==> src/rtl/vedic_seq_mul8_if.sv <==
// Handshake and operand/result bundle for the sequential 8x8 Vedic multiplier.
interface vedic_seq_mul8_if;
    logic        start;
    logic [7:0]  a;
    logic [7:0]  b;
    logic        busy;
    logic        done;
    logic [15:0] product;

    modport master (output start, output a, output b,
                    input busy, input done, input product);
    modport slave  (input start, input a, input b,
                    output busy, output done, output product);
endinterface

==> src/rtl/vedic_seq_mul8.sv <==
// Sequential 8x8 unsigned multiplier built on one 2x2 Vedic (Urdhva) core.
// Sixteen digit-pair partial products are accumulated, one per clock.

// 2x2 Urdhva-Tiryagbhyam multiplier core.
module vedic_2_x_2_mul (
    input  logic [1:0] a,
    input  logic [1:0] b,
    output logic [3:0] p
);
    logic cross0;
    logic cross1;
    logic carry;

    // Vertical and crosswise products combined with half adders
    always_comb begin
        cross0 = a[1] & b[0];
        cross1 = a[0] & b[1];
        carry  = cross0 & cross1;
        p[0]   = a[0] & b[0];
        p[1]   = cross0 ^ cross1;
        p[2]   = (a[1] & b[1]) ^ carry;
        p[3]   = (a[1] & b[1]) & carry;
    end
endmodule

module vedic_seq_mul8 (
    input  logic               clk,
    input  logic               rst_n,
    vedic_seq_mul8_if.slave    bus
);
    typedef enum logic [1:0] {IDLE, CALC, DONE} state_t;

    state_t      state_q, state_d;
    logic [7:0]  a_q, a_d;
    logic [7:0]  b_q, b_d;
    logic [15:0] acc_q, acc_d;
    logic [3:0]  cnt_q, cnt_d;
    logic [15:0] product_q, product_d;

    logic [1:0]  dig_i;
    logic [1:0]  dig_j;
    logic [1:0]  a_dig;
    logic [1:0]  b_dig;
    logic [3:0]  pp;
    logic [3:0]  shamt;
    logic [15:0] acc_sum;

    vedic_2_x_2_mul u_core (
        .a (a_dig),
        .b (b_dig),
        .p (pp)
    );

    // Digit selection and the weighted partial-product accumulation for the current step
    always_comb begin
        dig_i   = cnt_q[1:0];
        dig_j   = cnt_q[3:2];
        a_dig   = a_q[{dig_i, 1'b0} +: 2];
        b_dig   = b_q[{dig_j, 1'b0} +: 2];
        shamt   = {({1'b0, dig_i} + {1'b0, dig_j}), 1'b0};
        acc_sum = acc_q + ({12'h000, pp} << shamt);
    end

    // State and datapath registers with asynchronous active-low clear
    always_ff @(posedge clk or negedge rst_n) begin
        if (!rst_n) begin
            state_q   <= IDLE;
            a_q       <= '0;
            b_q       <= '0;
            acc_q     <= '0;
            cnt_q     <= '0;
            product_q <= '0;
        end else begin
            state_q   <= state_d;
            a_q       <= a_d;
            b_q       <= b_d;
            acc_q     <= acc_d;
            cnt_q     <= cnt_d;
            product_q <= product_d;
        end
    end

    // Next-state logic: start only honoured from IDLE, sixteen steps in CALC
    always_comb begin
        state_d = state_q;
        case (state_q)
            IDLE:    if (bus.start) state_d = CALC;
            CALC:    if (cnt_q == 4'd15) state_d = DONE;
            DONE:    state_d = IDLE;
            default: state_d = IDLE;
        endcase
    end

    // Datapath next values: latch operands, step accumulator, publish product on the last step
    always_comb begin
        a_d       = a_q;
        b_d       = b_q;
        acc_d     = acc_q;
        cnt_d     = cnt_q;
        product_d = product_q;
        case (state_q)
            IDLE: begin
                if (bus.start) begin
                    a_d   = bus.a;
                    b_d   = bus.b;
                    acc_d = '0;
                    cnt_d = '0;
                end
            end
            CALC: begin
                acc_d = acc_sum;
                cnt_d = cnt_q + 4'd1;
                if (cnt_q == 4'd15) product_d = acc_sum;
            end
            default: ;
        endcase
    end

    // Outputs decoded from state; done is exactly the single DONE cycle
    always_comb begin
        bus.busy    = (state_q != IDLE);
        bus.done    = (state_q == DONE);
        bus.product = product_q;
    end
endmodule

==> src/flat_wrapper.sv <==
// flat-port wrapper written by rule: the top's interface ports become plain ports
module vedic_seq_mul8_flat 
  (clk, rst_n, bus_start, bus_a, bus_b, bus_busy, bus_done, bus_product);
  vedic_seq_mul8_if bus_i ();
  input  logic clk;
  input  logic rst_n;
  input wire logic [$bits(bus_i.start)-1:0] bus_start;
  input wire logic [$bits(bus_i.a)-1:0] bus_a;
  input wire logic [$bits(bus_i.b)-1:0] bus_b;
  output wire logic [$bits(bus_i.busy)-1:0] bus_busy;
  output wire logic [$bits(bus_i.done)-1:0] bus_done;
  output wire logic [$bits(bus_i.product)-1:0] bus_product;
  assign bus_i.start = bus_start;
  assign bus_i.a = bus_a;
  assign bus_i.b = bus_b;
  assign bus_busy = bus_i.busy;
  assign bus_done = bus_i.done;
  assign bus_product = bus_i.product;
  vedic_seq_mul8 u_core (.clk(clk), .rst_n(rst_n), .bus(bus_i));
endmodule
==> config.mk <==
export PLATFORM = asap7
export DESIGN_NAME = vedic_seq_mul8_flat
export DESIGN_NICKNAME = d
export VERILOG_FILES = /design/src/rtl/vedic_seq_mul8_if.sv /design/src/rtl/vedic_seq_mul8.sv /design/src/flat_wrapper.sv
export SDC_FILE = /design/constraint.sdc
export NUM_CORES = 1
export LEC_CHECK = 0
export BUFFER_PORTS_ARGS = -buffer_cell BUFx2_ASAP7_75t_R
export CAP_MARGIN = 20
export CORE_MARGIN = 1
export CORE_UTILIZATION = 39
export CORNER = WC
export DETAILED_ROUTE_END_ITERATION = 6
export GPL_ROUTABILITY_DRIVEN = 0
export SKIP_CTS_REPAIR_TIMING = 1
export SYNTH_ARGS = -nofsm -noshare
export SYNTH_HDL_FRONTEND = slang
export SYNTH_SLANG_ARGS = --single-unit
==> constraint.sdc <==
# times in ps, capacitances in fF
create_clock -name clk -period 1370 [get_ports clk]
set_clock_uncertainty 20 [all_clocks]
set_input_delay 274 -clock clk [delete_from_list [all_inputs] [get_ports clk]]
set_output_delay 274 -clock clk [all_outputs]
set_load 1 [all_outputs]
Word-level counts from Yosys, hierarchy flattened

Cells that the tools add are included.

Bits of input ports: 19
Output and inout bits: 18
Bits in registers: 54

Reduce and logical (&&, ||, !) cells: 7
Multiplexer cells: 7
Equality and inequality tests: 5
Add/subtract/negate cells: 3
Bitwise gates (word level): 8
Shift operators: 3

Operators by type and width:

| kind                  | number |
|---|---|
| $pmux W16 S2          | 1 |
| $add A16 B16 Y16      | 1 |
| $mux W16              | 1 |
| $shiftx A8 B4 Y2      | 2 |
| $shl A4 B4 Y16        | 1 |
| $pmux W4 S2           | 1 |
| $reduce_and A2 Y1     | 4 |
| $and A1 B1 Y1         | 6 |
| $add A4 B1 Y4 const B | 1 |
| $eq A4 B4 Y1 const B  | 1 |
| $mux W2               | 2 |
| $mux W4               | 1 |
| $pmux W2 S2           | 1 |
| $reduce_bool A2 Y1    | 2 |
| $add A2 B2 Y3         | 1 |
| $eq A2 B1 Y1 const B  | 1 |
| $eq A2 B2 Y1 const B  | 1 |
| $logic_not A2 Y1      | 1 |
| $ne A2 B1 Y1 const B  | 1 |
| $ne A2 B2 Y1 const B  | 1 |
| $xor A1 B1 Y1         | 2 |

Longest topological paths before layout

Gate-level depths: netlist (run 1).

Depth after elaboration: 7
Depth in mapped cells: 21

Modules after synthesis

A second synthesis (run 1) with hierarchy kept.

Cells, all modules: 441
Area, all modules: 57.737 µm²

Modules (own cells, without submodules):

| module          | cells each | area an instance (µm²) | instances |
|---|---|---|---|
| vedic_seq_mul8  | 434        | 56.979                 | 1 |
| vedic_2_x_2_mul | 7          | 0.758                  | 1 |

Worst setup path before layout (run 1)

No wires, ideal clock.

Path kind: reg-to-reg
From: register u_core.cnt_q[2]
To: register u_core.acc_q[8]
Required time: 1316.7 ps
Period minus slack after synthesis: 1085.7 ps
Arrival time: 1032.5 ps
Slack: 284.3 ps
Setup time: 33.3 ps
Stages on the path, launching flop included: 22
Cells stage by stage: DFFASRHQNx1 -> BUFx6f -> OR2x2 -> BUFx6f -> FAx1 -> BUFx4f -> OR2x2 -> OR2x2 -> AO221x1 -> OR2x2 -> FAx1 -> INVx1 -> OR3x1 -> AO21x1 -> AND4x1 -> OA211x2 -> OA33x2 -> OR2x2 -> OA21x2 -> XOR2x2 -> AO32x1 -> BUFx2

Longest elaborated chain between the ends: 7

RTL lines:

| item                                                  | RTL line                                   | text |
|---|---|---|
| from (decl)                                           | vedic_seq_mul8.sv:37                       | `logic [3:0] cnt_q, cnt_d;` |
| from (signal assigned)                                | vedic_seq_mul8.sv:78                       | `cnt_q <= cnt_d;` |
| $shiftx A8 B4 Y2                                      | vedic_seq_mul8.sv:59                       | `b_dig = b_q[{dig_j, 1'b0} +: 2];` |
| $and A1 B1 Y1, on equally long branches               | vedic_seq_mul8.sv:16, vedic_seq_mul8.sv:17 |  |
| $and A1 B1 Y1                                         | vedic_seq_mul8.sv:18                       | `carry = cross0 & cross1;` |
| $xor A1 B1 Y1 / $and A1 B1 Y1 (equally long branches) | vedic_seq_mul8.sv:21, vedic_seq_mul8.sv:22 |  |
| $shl A4 B4 Y16 (*)                                    | vedic_seq_mul8.sv:61                       | `acc_sum = acc_q + ({12'h000, pp} << shamt);` |
| $add A16 B16 Y16 (*)                                  | vedic_seq_mul8.sv:61                       |  |
| $pmux W16 S2 (*)                                      | vedic_seq_mul8.sv:101                      | `case (state_q)` |
| to (signal assigned)                                  | vedic_seq_mul8.sv:70                       | `acc_q <= '0;` |
| to (signal assigned)                                  | vedic_seq_mul8.sv:77                       | `acc_q <= acc_d;` |
| to (decl)                                             | vedic_seq_mul8.sv:36                       | `logic [15:0] acc_q, acc_d;` |

Every way passes the cells marked *; elsewhere a longest branch is shown, timed or not.
A chain may end at the register's enable or synchronous reset.

Worst setup path in the final report (run 1)

From: register u_core.cnt_q[0]
To: register u_core.acc_q[14]

Longest elaborated chain between the ends: 7

RTL lines:

| item                                                  | RTL line                                   | text |
|---|---|---|
| $shiftx A8 B4 Y2                                      | vedic_seq_mul8.sv:58                       | `a_dig = a_q[{dig_i, 1'b0} +: 2];` |
| $and A1 B1 Y1, on equally long branches               | vedic_seq_mul8.sv:16, vedic_seq_mul8.sv:17 |  |
| $and A1 B1 Y1                                         | vedic_seq_mul8.sv:18                       |  |
| $xor A1 B1 Y1 / $and A1 B1 Y1 (equally long branches) | vedic_seq_mul8.sv:21, vedic_seq_mul8.sv:22 |  |
| $shl A4 B4 Y16 (*)                                    | vedic_seq_mul8.sv:61                       |  |
| $add A16 B16 Y16 (*)                                  | vedic_seq_mul8.sv:61                       |  |
| $pmux W16 S2 (*)                                      | vedic_seq_mul8.sv:101                      |  |

Marked as above.

==> flow_summary_export.csv, run 1 <==
group,metric,value,unit
timing,rsz0062_at_grt,"no",
power,power.leakage,582.5,nW
cts,clkSinkCount,54,
worst_setup_path,worstPathRequired,1403,ps
floorplanning,rows,45,
logic_synthesis,synth-seq-area-share,34.80,%
timing,setup_ws,277.0,ps
logic_synthesis,synthXorXnorAreaFrac,7.683,%
routing,drt_iter0_drc,121,
final_layout,syn_to_final_growth,9.765,%
routing,wl,1115,um
placement,dpl_worst_slack,284.1,ps
logic_synthesis,synth_compound_area_share,28.55,%
placement,placed_cell_area,63.92,sq um
outcome,status,"finished clean",
timing,hold_viol,0,
worst_setup_path,endpoint_kind,"flop",
job,cap_violations,0,
power,p_int,0.1756,mW
power,p_seq_share,25.8,%
final_layout,layout-drive-gt1-share,35.92,%
routing,vias,3972,
worst_setup_path,rrSetupSlack,277,ps
floorplanning,die_h,14.28,um
timing,setup_tns,0,ps
cts,clk_path_buf_depth,2,
logic_synthesis,synth_cell_types,42,
floorplanning,fp.coreArea,148.3,sq um
cts,cts_tree,"done",
logic_synthesis,syn_area_per_cell,0.1397,sq um
worst_setup_path,cp.arrival,1126,ps
final_layout,final_area,64.57,sq um
power,swShare,44.32,%
logic_synthesis,synthSimpleGateAreaFrac,19.01,%
logic_synthesis,synthAdderAreaFrac,1.809,%
logic_synthesis,synth_seq_cells,54,
routing,routedWlPerCell,1.922,um
worst_hold_path,min-delay-path-class,"flop to flop",
timing,post-route-min-period,1093,ps
worst_setup_path,crit_type,"flop to flop",
global_route,grt_pass1_vias,3624,
timing,fin_crit_sh,79.78,%
routing,first_pass_iters,3,
logic_synthesis,yosys_warnings,1,
floorplanning,ios,37,
worst_setup_path,start_kind,"flop",
power,peakVddDrop,1.009,mV
final_layout,stdcell_count,580,
logic_synthesis,synth_comb_area_leader,"compound AO/OA/AOI/OAI gates",
cts,cts-root-buf,"BUFx4",
power,power_density,4899,nW/um^2
timing,worstMarginPinSlew,220.9,ps
final_layout,num_antenna_cells,0,
timing,whs,68.63,ps
logic_synthesis,synth_flop_cell,"DFFASRHQNx1",
timing,setup_viol_count_final,0,
timing,slew_headroom,30.96,%
cts,cts-buffers-inserted,5,
global_route,grt-ovfl-total,0,
logic_synthesis,netlist_instances,421,
global_route,grt_use_total,6.755,%
global_route,grt_pass1_wl,1810,um
routing,viasPerCell,6.848,
routing,drc,0,
placement,portBuffers,36,
logic_synthesis,async_reset_ff_share,100.0,%
routing,drtAntennaViolNets,0,
power,power_frac_comb,68.7,%
timing,slew_violations,0,
worst_setup_path,path_max_fanout,11,
power,pwr-share-clk,5.4,%
floorplanning,die_w,14.28,um
timing,fmax,914.9,MHz
cts,clock_latency,87,ps
logic_synthesis,synth_area,58.83,sq um
cts,clk_pin_slew,41,ps
floorplanning,initial_core_util,39.68,%
cts,htreeDepth,2,
global_route,grt_start_max_net_pins,34,
placement,dp_cells,573,
floorplanning,fp.dieArea,203.9,sq um
placement,hpwl,845.5,um
final_layout,nNetsFinal,511,
power,p_switching,0.1402,mW
cells by family (layout without fill, tap and decap cells):
group           after synthesis  in the layout
simple gates                124            124
flops                        54             54
xor+xnor                     28             28
compound gates              133            133
other cells                   1             54
fa+ha+maj                     7              7
buf+inv                      74             90
Yosys cell counts (2+ instances only):
library cell / n / area (sq um)
OR3x1: 17 / 1.487
FAx1: 2 / 0.4082
AO211x2: 10 / 2.333
OA31x2: 5 / 1.094
AND4x1: 2 / 0.2041
XOR2x2: 10 / 1.604
BUFx3: 2 / 0.1750
INVx2: 3 / 0.1750
OAI21x1: 7 / 0.8165
AO221x1: 3 / 0.4374
AO22x1: 4 / 0.5249
OA21x2: 21 / 2.143
OAI22x1: 6 / 0.8748
AOI221x1: 2 / 0.4082
OR4x1: 9 / 0.9185
OA22x2: 2 / 0.2916
OA33x2: 2 / 0.2916
INVx1: 38 / 1.662
BUFx6f: 6 / 0.8748
OR2x2: 19 / 1.662
AND2x2: 23 / 2.012
AO32x1: 14 / 1.633
OA211x2: 9 / 1.050
MAJx2: 5 / 0.6561
NAND2x1: 20 / 1.750
AO21x1: 35 / 3.062
AND3x1: 8 / 0.6998
XNOR2x2: 16 / 2.566
BUFx2: 24 / 1.750
AOI21x1: 6 / 0.6998
XNOR2x1: 2 / 0.3499
AOI22x1: 4 / 0.5832
NOR2x1: 23 / 2.012
DFFASRHQNx1: 54 / 20.47
state kept, by name, summed over array words and instances (netlist names):
name and cells:
u_core.a_q 8, u_core.b_q 8, u_core.bus.product 16, u_core.state_q 2, u_core.cnt_q 4, u_core.acc_q 16
final timing paths:
path | depth (start not counted) | end | start
setup / recovery | 18 | u_core.acc_q[14] | u_core.cnt_q[0]
hold reg to reg | 1 | u_core.acc_q[15] | u_core.acc_q[15]
max in group asynchronous | 2 | u_core.a_q[4] | rst_n
min in group asynchronous | 1 | u_core.bus.product[5] | rst_n
setup reg to reg | 18 | u_core.acc_q[14] | u_core.cnt_q[0]
hold / removal | 1 | u_core.acc_q[15] | u_core.acc_q[15]
routing by layer:
metal / vias to the layer above / wire, um / GRT usage [%]
M5: 0 / 16 / 1.196
M1: 1541 / - / -
M6: 0 / 0 / 0
M3: 175 / 563 / 13.91
M7: - / 0 / 0
M4: 20 / 67 / 2.027
M2: 2236 / 468 / 15.56
worst max-delay path: stages, from the launching register on:
cell,delay (ps)
DFFASRHQNx1,153
OR2x2,68
FAx1,57
BUFx2,57
OR2x2,52
OR2x2,45
AO221x1,71
OR2x2,49
FAx1,58
INVx1,33
OR3x1,46
AO21x1,32
AND4x1,31
OA211x2,50
OA33x2,61
OA211x2,60
OAI22x1,23
XNOR2x2,66
OAI22x1,23
stage by stage:
step                util (%)  total power, mW
floorplan                  -           0.2917
global placement       43.11           0.2997
detailed placement     43.11           0.3009
CTS                    43.55           0.3181
global route           43.55           0.3313
finish                 43.55           0.3163
placed cells by master (no fill, tap or decap), drive strengths merged:
master / count
FA: 2
OR2: 19
NAND2: 20
OA211: 9
MAJ: 5
AND3: 8
AO21: 35
OA22: 2
AO22: 5
OA21: 21
INV: 41
NAND3: 1
OR3: 17
AO221: 3
TIEHI: 54
OA33: 2
DFFASRHQN: 54
AO31: 1
AOI211: 1
AOI21: 6
NOR3: 1
AO211: 10
AND4: 2
OAI21: 7
OA31: 5
AND2: 23
AOI22: 4
AO32: 14
XOR2: 10
NOR2: 23
XNOR2: 18
OR5: 1
OR4: 9
OAI22: 6
AOI221: 2
BUF: 49
power by group through the flow:
stage / registers (mW) / clock network (mW) / logic [mW]
global route: 0.0836 / 0.0187 / 0.229
detailed placement: 0.0831 / 0 / 0.218
global placement: 0.0830 / 0 / 0.217
floorplan: 0.0785 / 0 / 0.213
finish: 0.0818 / 0.0171 / 0.217
CTS: 0.0820 / 0.0179 / 0.218
final cells by class:
cell class | count | area [sq um]
Tap cell | 90 | 2.624
Tie cell | 54 | 2.362
Multi-Input combinational cell | 292 | 33.56
Clock buffer | 7 | 0.6561
Timing Repair Buffer | 42 | 3.062
Fill cell | 791 | 83.70
Sequential cell | 54 | 20.47
Inverter | 41 | 1.837
No activity file was read; power rests on OpenSTA's default activity.
==> run 2: changes to the inputs <==
clock period = 990 ps   (was 1370 ps; I/O delays follow)
==> run 2 against run 1 <==
- routed wire length is 0.27% higher
- register-to-register slack worse by 230 ps
- core utilization is 0.34 points higher
- sequential power grew 33%
- via count up 2.8%
- critical endpoint unchanged
- final area is 0.79% higher
- sequential share of layout area shrank 0.25 points
- cell count grew 1.0%
- total power up 40%
- largest cell class unchanged
- critical path depth fell by 2
==> flow_summary_export.csv, run 2 (synthesis results as in run 1) <==
group,metric,value,unit
outcome,status,"finished clean",
cts,htreeDepth,2,
routing,drt_iter0_drc,96,
worst_setup_path,critical_path.cell_chain,"INVx2 > AO211x2 > AO22x1 > XNOR2x2 > OR2x2 > FAx1 > INVx1 > OR3x1 > AO21x1 > AND4x1 > OA211x2 > OA33x2 > OA211x2 > OAI22x1 > XNOR2x2 > OAI22x1",
floorplanning,die_h,14.28,um
timing,worstMarginPinSlew,224.5,ps
routing,drc,0,
worst_setup_path,worstPathRequired,1024,ps
routing,routedWlPerCell,1.908,um
final_layout,nFillCells,779,
timing,setup_viol_count_final,0,
routing,dr_wl_m3,586,um
job,cap_violations,0,
routing,dr_wl_m4,79,um
worst_hold_path,min-delay-path-class,"flop to flop",
floorplanning,fp.dieArea,203.9,sq um
global_route,grt_pass1_wl,1827,um
timing,slew_headroom,29.84,%
final_layout,final_cell_mix,"DFFASRHQNx1, TIEHIx1, BUFx2",
routing,viasPerCell,6.969,
cts,clk_pin_slew,42,ps
worst_setup_path,start_kind,"flop",
routing,wl_m2,435,um
worst_setup_path,critPathMaxStageDelay,138,ps
timing,slew_violations,0,
routing,vias,4084,
cts,clkSinkCount,54,
worst_setup_path,cp.arrival,975,ps
floorplanning,ios,37,
final_layout,nNetsFinal,517,
cts,cts_tree,"done",
timing,hold_viol,0,
floorplanning,rows,45,
worst_setup_path,crit_type,"flop to flop",
placement,portBuffers,36,
floorplanning,die_w,14.28,um
cts,clk_path_buf_depth,2,
worst_setup_path,cp_slowest_cell,"DFFASRHQNx1",
final_layout,stdcell_count,586,
placement,dp_cells,578,
power,p_total,0.4419,mW
floorplanning,initial_core_util,39.68,%
final_layout,layout-drive-gt1-share,36.69,%
timing,fmax,1063,MHz
power,power_density,6790,nW/um^2
final_layout,multi_input_area,33.56,sq um
floorplanning,fp.coreArea,148.3,sq um
final_layout,num_antenna_cells,0,
power,peakVddDrop,1.436,mV
cts,clock_latency,87,ps
global_route,grt_pass1_vias,3718,
timing,fin_crit_sh,95.07,%
routing,drtAntennaViolNets,0,
power,power.leakage,591.5,nW
worst_setup_path,path_max_fanout,7,
cts,cts-root-buf,"BUFx4",
timing,rsz0062_at_grt,"no",
routing,wl,1118,um
cts,cts-buffers-inserted,5,
placement,hpwl,863.6,um
timing,setup_tns,0,ps
global_route,grt_use_total,6.843,%
global_route,grt-ovfl-total,0,
final_layout,syn_to_final_growth,10.63,%
routing,first_pass_iters,4,
global_route,grt_start_max_net_pins,34,
worst_setup_path,endpoint_kind,"flop",
final_layout,seqCellArea,20.47,sq um
timing,post-route-min-period,941.2,ps
timing,whs,68.06,ps
==> run 2: worst paths after layout <==
kind	startpoint	end	slack, ps	depth (start not counted)
setup / recovery	u_core.cnt_q[1]	u_core.acc_q[14]	49	16
hold / removal	u_core.acc_q[15]	u_core.acc_q[15]	68	1
setup reg to reg	u_core.cnt_q[1]	u_core.acc_q[14]	49	16
hold reg to reg	u_core.acc_q[15]	u_core.acc_q[15]	68	1
max in group asynchronous	rst_n	u_core.cnt_q[2]	654	2
min in group asynchronous	rst_n	u_core.bus.product[5]	114	1
==> run 2: metrics by stage <==
stage,util [%],worst slack [ps],instance area (sq um)
after floorplan,-,-95.71,61.15
after global placement,43.35,57.54,64.28
after detailed placement,43.35,49.52,64.28
after CTS,43.80,43.60,64.94
after global routing,43.89,13.20,65.09
final,43.89,48.83,65.09
==> run 2: cell type report <==
class                   count  area share, %
multi-input cells         292          51.57
flip-flops and latches     54          31.45
repair buffers             48          5.488
well taps                  90          4.032
tie cells                  54          3.629
inverters                  41          2.823
clock buffers               7          1.008
==> run 2: per-layer routing <==
metal	up-vias	track usage (%)	share of wire, %
M3	211	14.47	52
M5	0	1.415	1.5
M2	2296	15.28	39
M4	23	1.893	7.1
M6	0	0	0
M7	-	0	0
M1	1554	-	-
==> run 2: report_power, final <==
group / internal [mW] / total [mW] / switching (mW)
logic: 0.149 / 0.309 / 0.159
clock network: 0.00872 / 0.0236 / 0.0148
registers: 0.0875 / 0.109 / 0.0215
==> run 2: critical path, delay by kind of cell (launching register included) <==
kind	cells	cell delay [ps]
adder cells (fa/ha/maj)	1	42
flip-flops	1	138
XOR/XNOR	2	138
AND/OR/NAND/NOR	3	122
AO/OA/AOI/OAI	8	367
buffers and inverters	2	79
==> run 3: changes to the inputs <==
CORE_UTILIZATION = 40   (was 39)
==> run 3 against run 2 <==
- count of clock-buffer cells in the layout unchanged
- final area rose by 0.34%
- sequential cell count is the same
- core utilization grew 1.6 points
- critical endpoint unchanged
- cell count shrank 0.17%
- combinational power about the same
- total power up 1.3%
- global-route usage increased by 0.31 points
- hold slack lost 1.8 ps
- largest power group unchanged
- critical path depth increased by 1
- sequential power is essentially flat
==> flow_summary_export.csv, run 3 (synthesis results as in run 1) <==
group,metric,value,unit
outcome,status,"finished clean",
final_layout,syn_to_final_growth,11.00,%
floorplanning,rows,44,
timing,fmax,1048,MHz
timing,slew_violations,0,
final_layout,seqCellArea,20.47,sq um
placement,portBuffers,36,
job,cap_violations,0,
placement,placed_cell_area,64.22,sq um
routing,dr_wl_m3,569,um
worst_setup_path,worstPathRequired,1024,ps
timing,setup_tns,0,ps
timing,slew_headroom,28.85,%
placement,dp_cells,576,
power,p_seq_share,24.3,%
final_layout,nFillCells,775,
routing,dr_wl_m4,76,um
worst_setup_path,endpoint_kind,"flop",
final_layout,layout-drive-gt1-share,36.82,%
floorplanning,die_h,14.13,um
cts,htreeDepth,2,
final_layout,final_area,65.30,sq um
final_layout,stdcell_count,585,
cts,clk_pin_slew,43,ps
global_route,grt_start_max_net_pins,34,
power,p_switching,0.1960,mW
routing,first_pass_iters,2,
power,peakVddDrop,1.358,mV
routing,viasPerCell,6.872,
power,pwr-share-clk,6.5,%
global_route,grt_pass1_vias,3749,
floorplanning,die_w,14.13,um
cts,clock_latency,88,ps
timing,post-route-min-period,954.4,ps
cts,clkSinkCount,54,
power,power.leakage,597.6,nW
cts,cts-buffers-inserted,5,
cts,cts-root-buf,"BUFx4",
global_route,grt-ovfl-total,0,
final_layout,num_antenna_cells,0,
timing,setup_viol_count_final,0,
placement,dpl_worst_slack,38.55,ps
power,swShare,43.81,%
routing,drtAntennaViolNets,0,
worst_setup_path,crit_type,"flop to flop",
routing,wl_m2,452,um
final_layout,nNetsFinal,518,
worst_setup_path,cp.arrival,989,ps
power,p_int,0.2508,mW
timing,hold_viol,0,
timing,fin_crit_sh,96.41,%
worst_hold_path,min-delay-path-class,"flop to flop",
timing,rsz0062_at_grt,"no",
power,p_total,0.4475,mW
routing,vias,4020,
worst_setup_path,path_max_fanout,7,
placement,hpwl,850,um
floorplanning,ios,37,
floorplanning,fp.dieArea,199.6,sq um
timing,whs,66.30,ps
timing,setup_ws,35.57,ps
floorplanning,fp.coreArea,143.7,sq um
final_layout,final_cell_mix,"DFFASRHQNx1, TIEHIx1, BUFx2",
cts,cts_tree,"done",
routing,routedWlPerCell,1.915,um
routing,drc,0,
final_layout,multi_input_area,33.56,sq um
power,power_density,6852,nW/um^2
cts,clk_path_buf_depth,2,
floorplanning,initial_core_util,40.94,%
final_layout,utilization,45.44,%
routing,drt_iter0_drc,100,
global_route,grt_pass1_wl,1823,um
worst_setup_path,start_kind,"flop",
power,power_frac_comb,69.2,%
global_route,grt_use_total,7.158,%
worst_setup_path,rrSetupSlack,36,ps
timing,worstMarginPinSlew,227.7,ps
routing,wl,1120,um
==> run 3: cell types whose count changed in the layout (fill, tap and decap cells not counted), sizes merged <==
cell / change
BUF: +1
==> run 3: area by class of cell <==
cell class                      count  area share [%]
Tie cell                           54           3.617
Clock buffer                        7           1.407
Multi-Input combinational cell    292           51.40
Tap cell                           88           3.929
Timing Repair Buffer               49           5.492
Inverter                           41           2.813
Sequential cell                    54           31.35
==> run 3: final timing paths <==
check / from / to / cells after the start
max in group asynchronous: rst_n / u_core.b_q[0] / 2
max reg2reg: u_core.cnt_q[1] / u_core.acc_q[14] / 17
min reg2reg: u_core.acc_q[15] / u_core.acc_q[15] / 1
min: u_core.acc_q[15] / u_core.acc_q[15] / 1
min in group asynchronous: rst_n / u_core.acc_q[10] / 1
max: u_core.cnt_q[1] / u_core.acc_q[14] / 17
==> run 3: metal layers <==
metal	global-route usage (%)	share of wire, %	vias to the layer above
M2	15.86	40	2288
M6	0	0	0
M7	0	0	-
M4	2.448	6.8	20
M5	1.457	2.0	0
M1	-	-	1554
M3	14.95	51	158
==> run 3: power groups by stage <==
| stage | Sequential [mW] | Combinational (mW) | Clock [mW] |
|---|---|---|---|
| finish | 0.109 | 0.309 | 0.0293 |
| detailed placement | 0.112 | 0.307 | 0 |
| global route | 0.111 | 0.326 | 0.0312 |
| floorplan | 0.109 | 0.295 | 0 |
| global placement | 0.112 | 0.305 | 0 |
| CTS | 0.110 | 0.308 | 0.0299 |
==> run 3: worst max-delay path, cell delays in order, from the launching register on <==
cell         delay [ps]
DFFASRHQNx1         136
BUFx2                56
AND2x2               32
AO211x2              47
AO22x1               52
XNOR2x2              73
OR2x2                46
FAx1                 43
INVx1                27
OR3x1                44
AO21x1               32
AND4x1               32
OA211x2              50
OA33x2               59
OA211x2              60
OAI22x1              23
XNOR2x2              65
OAI22x1              22
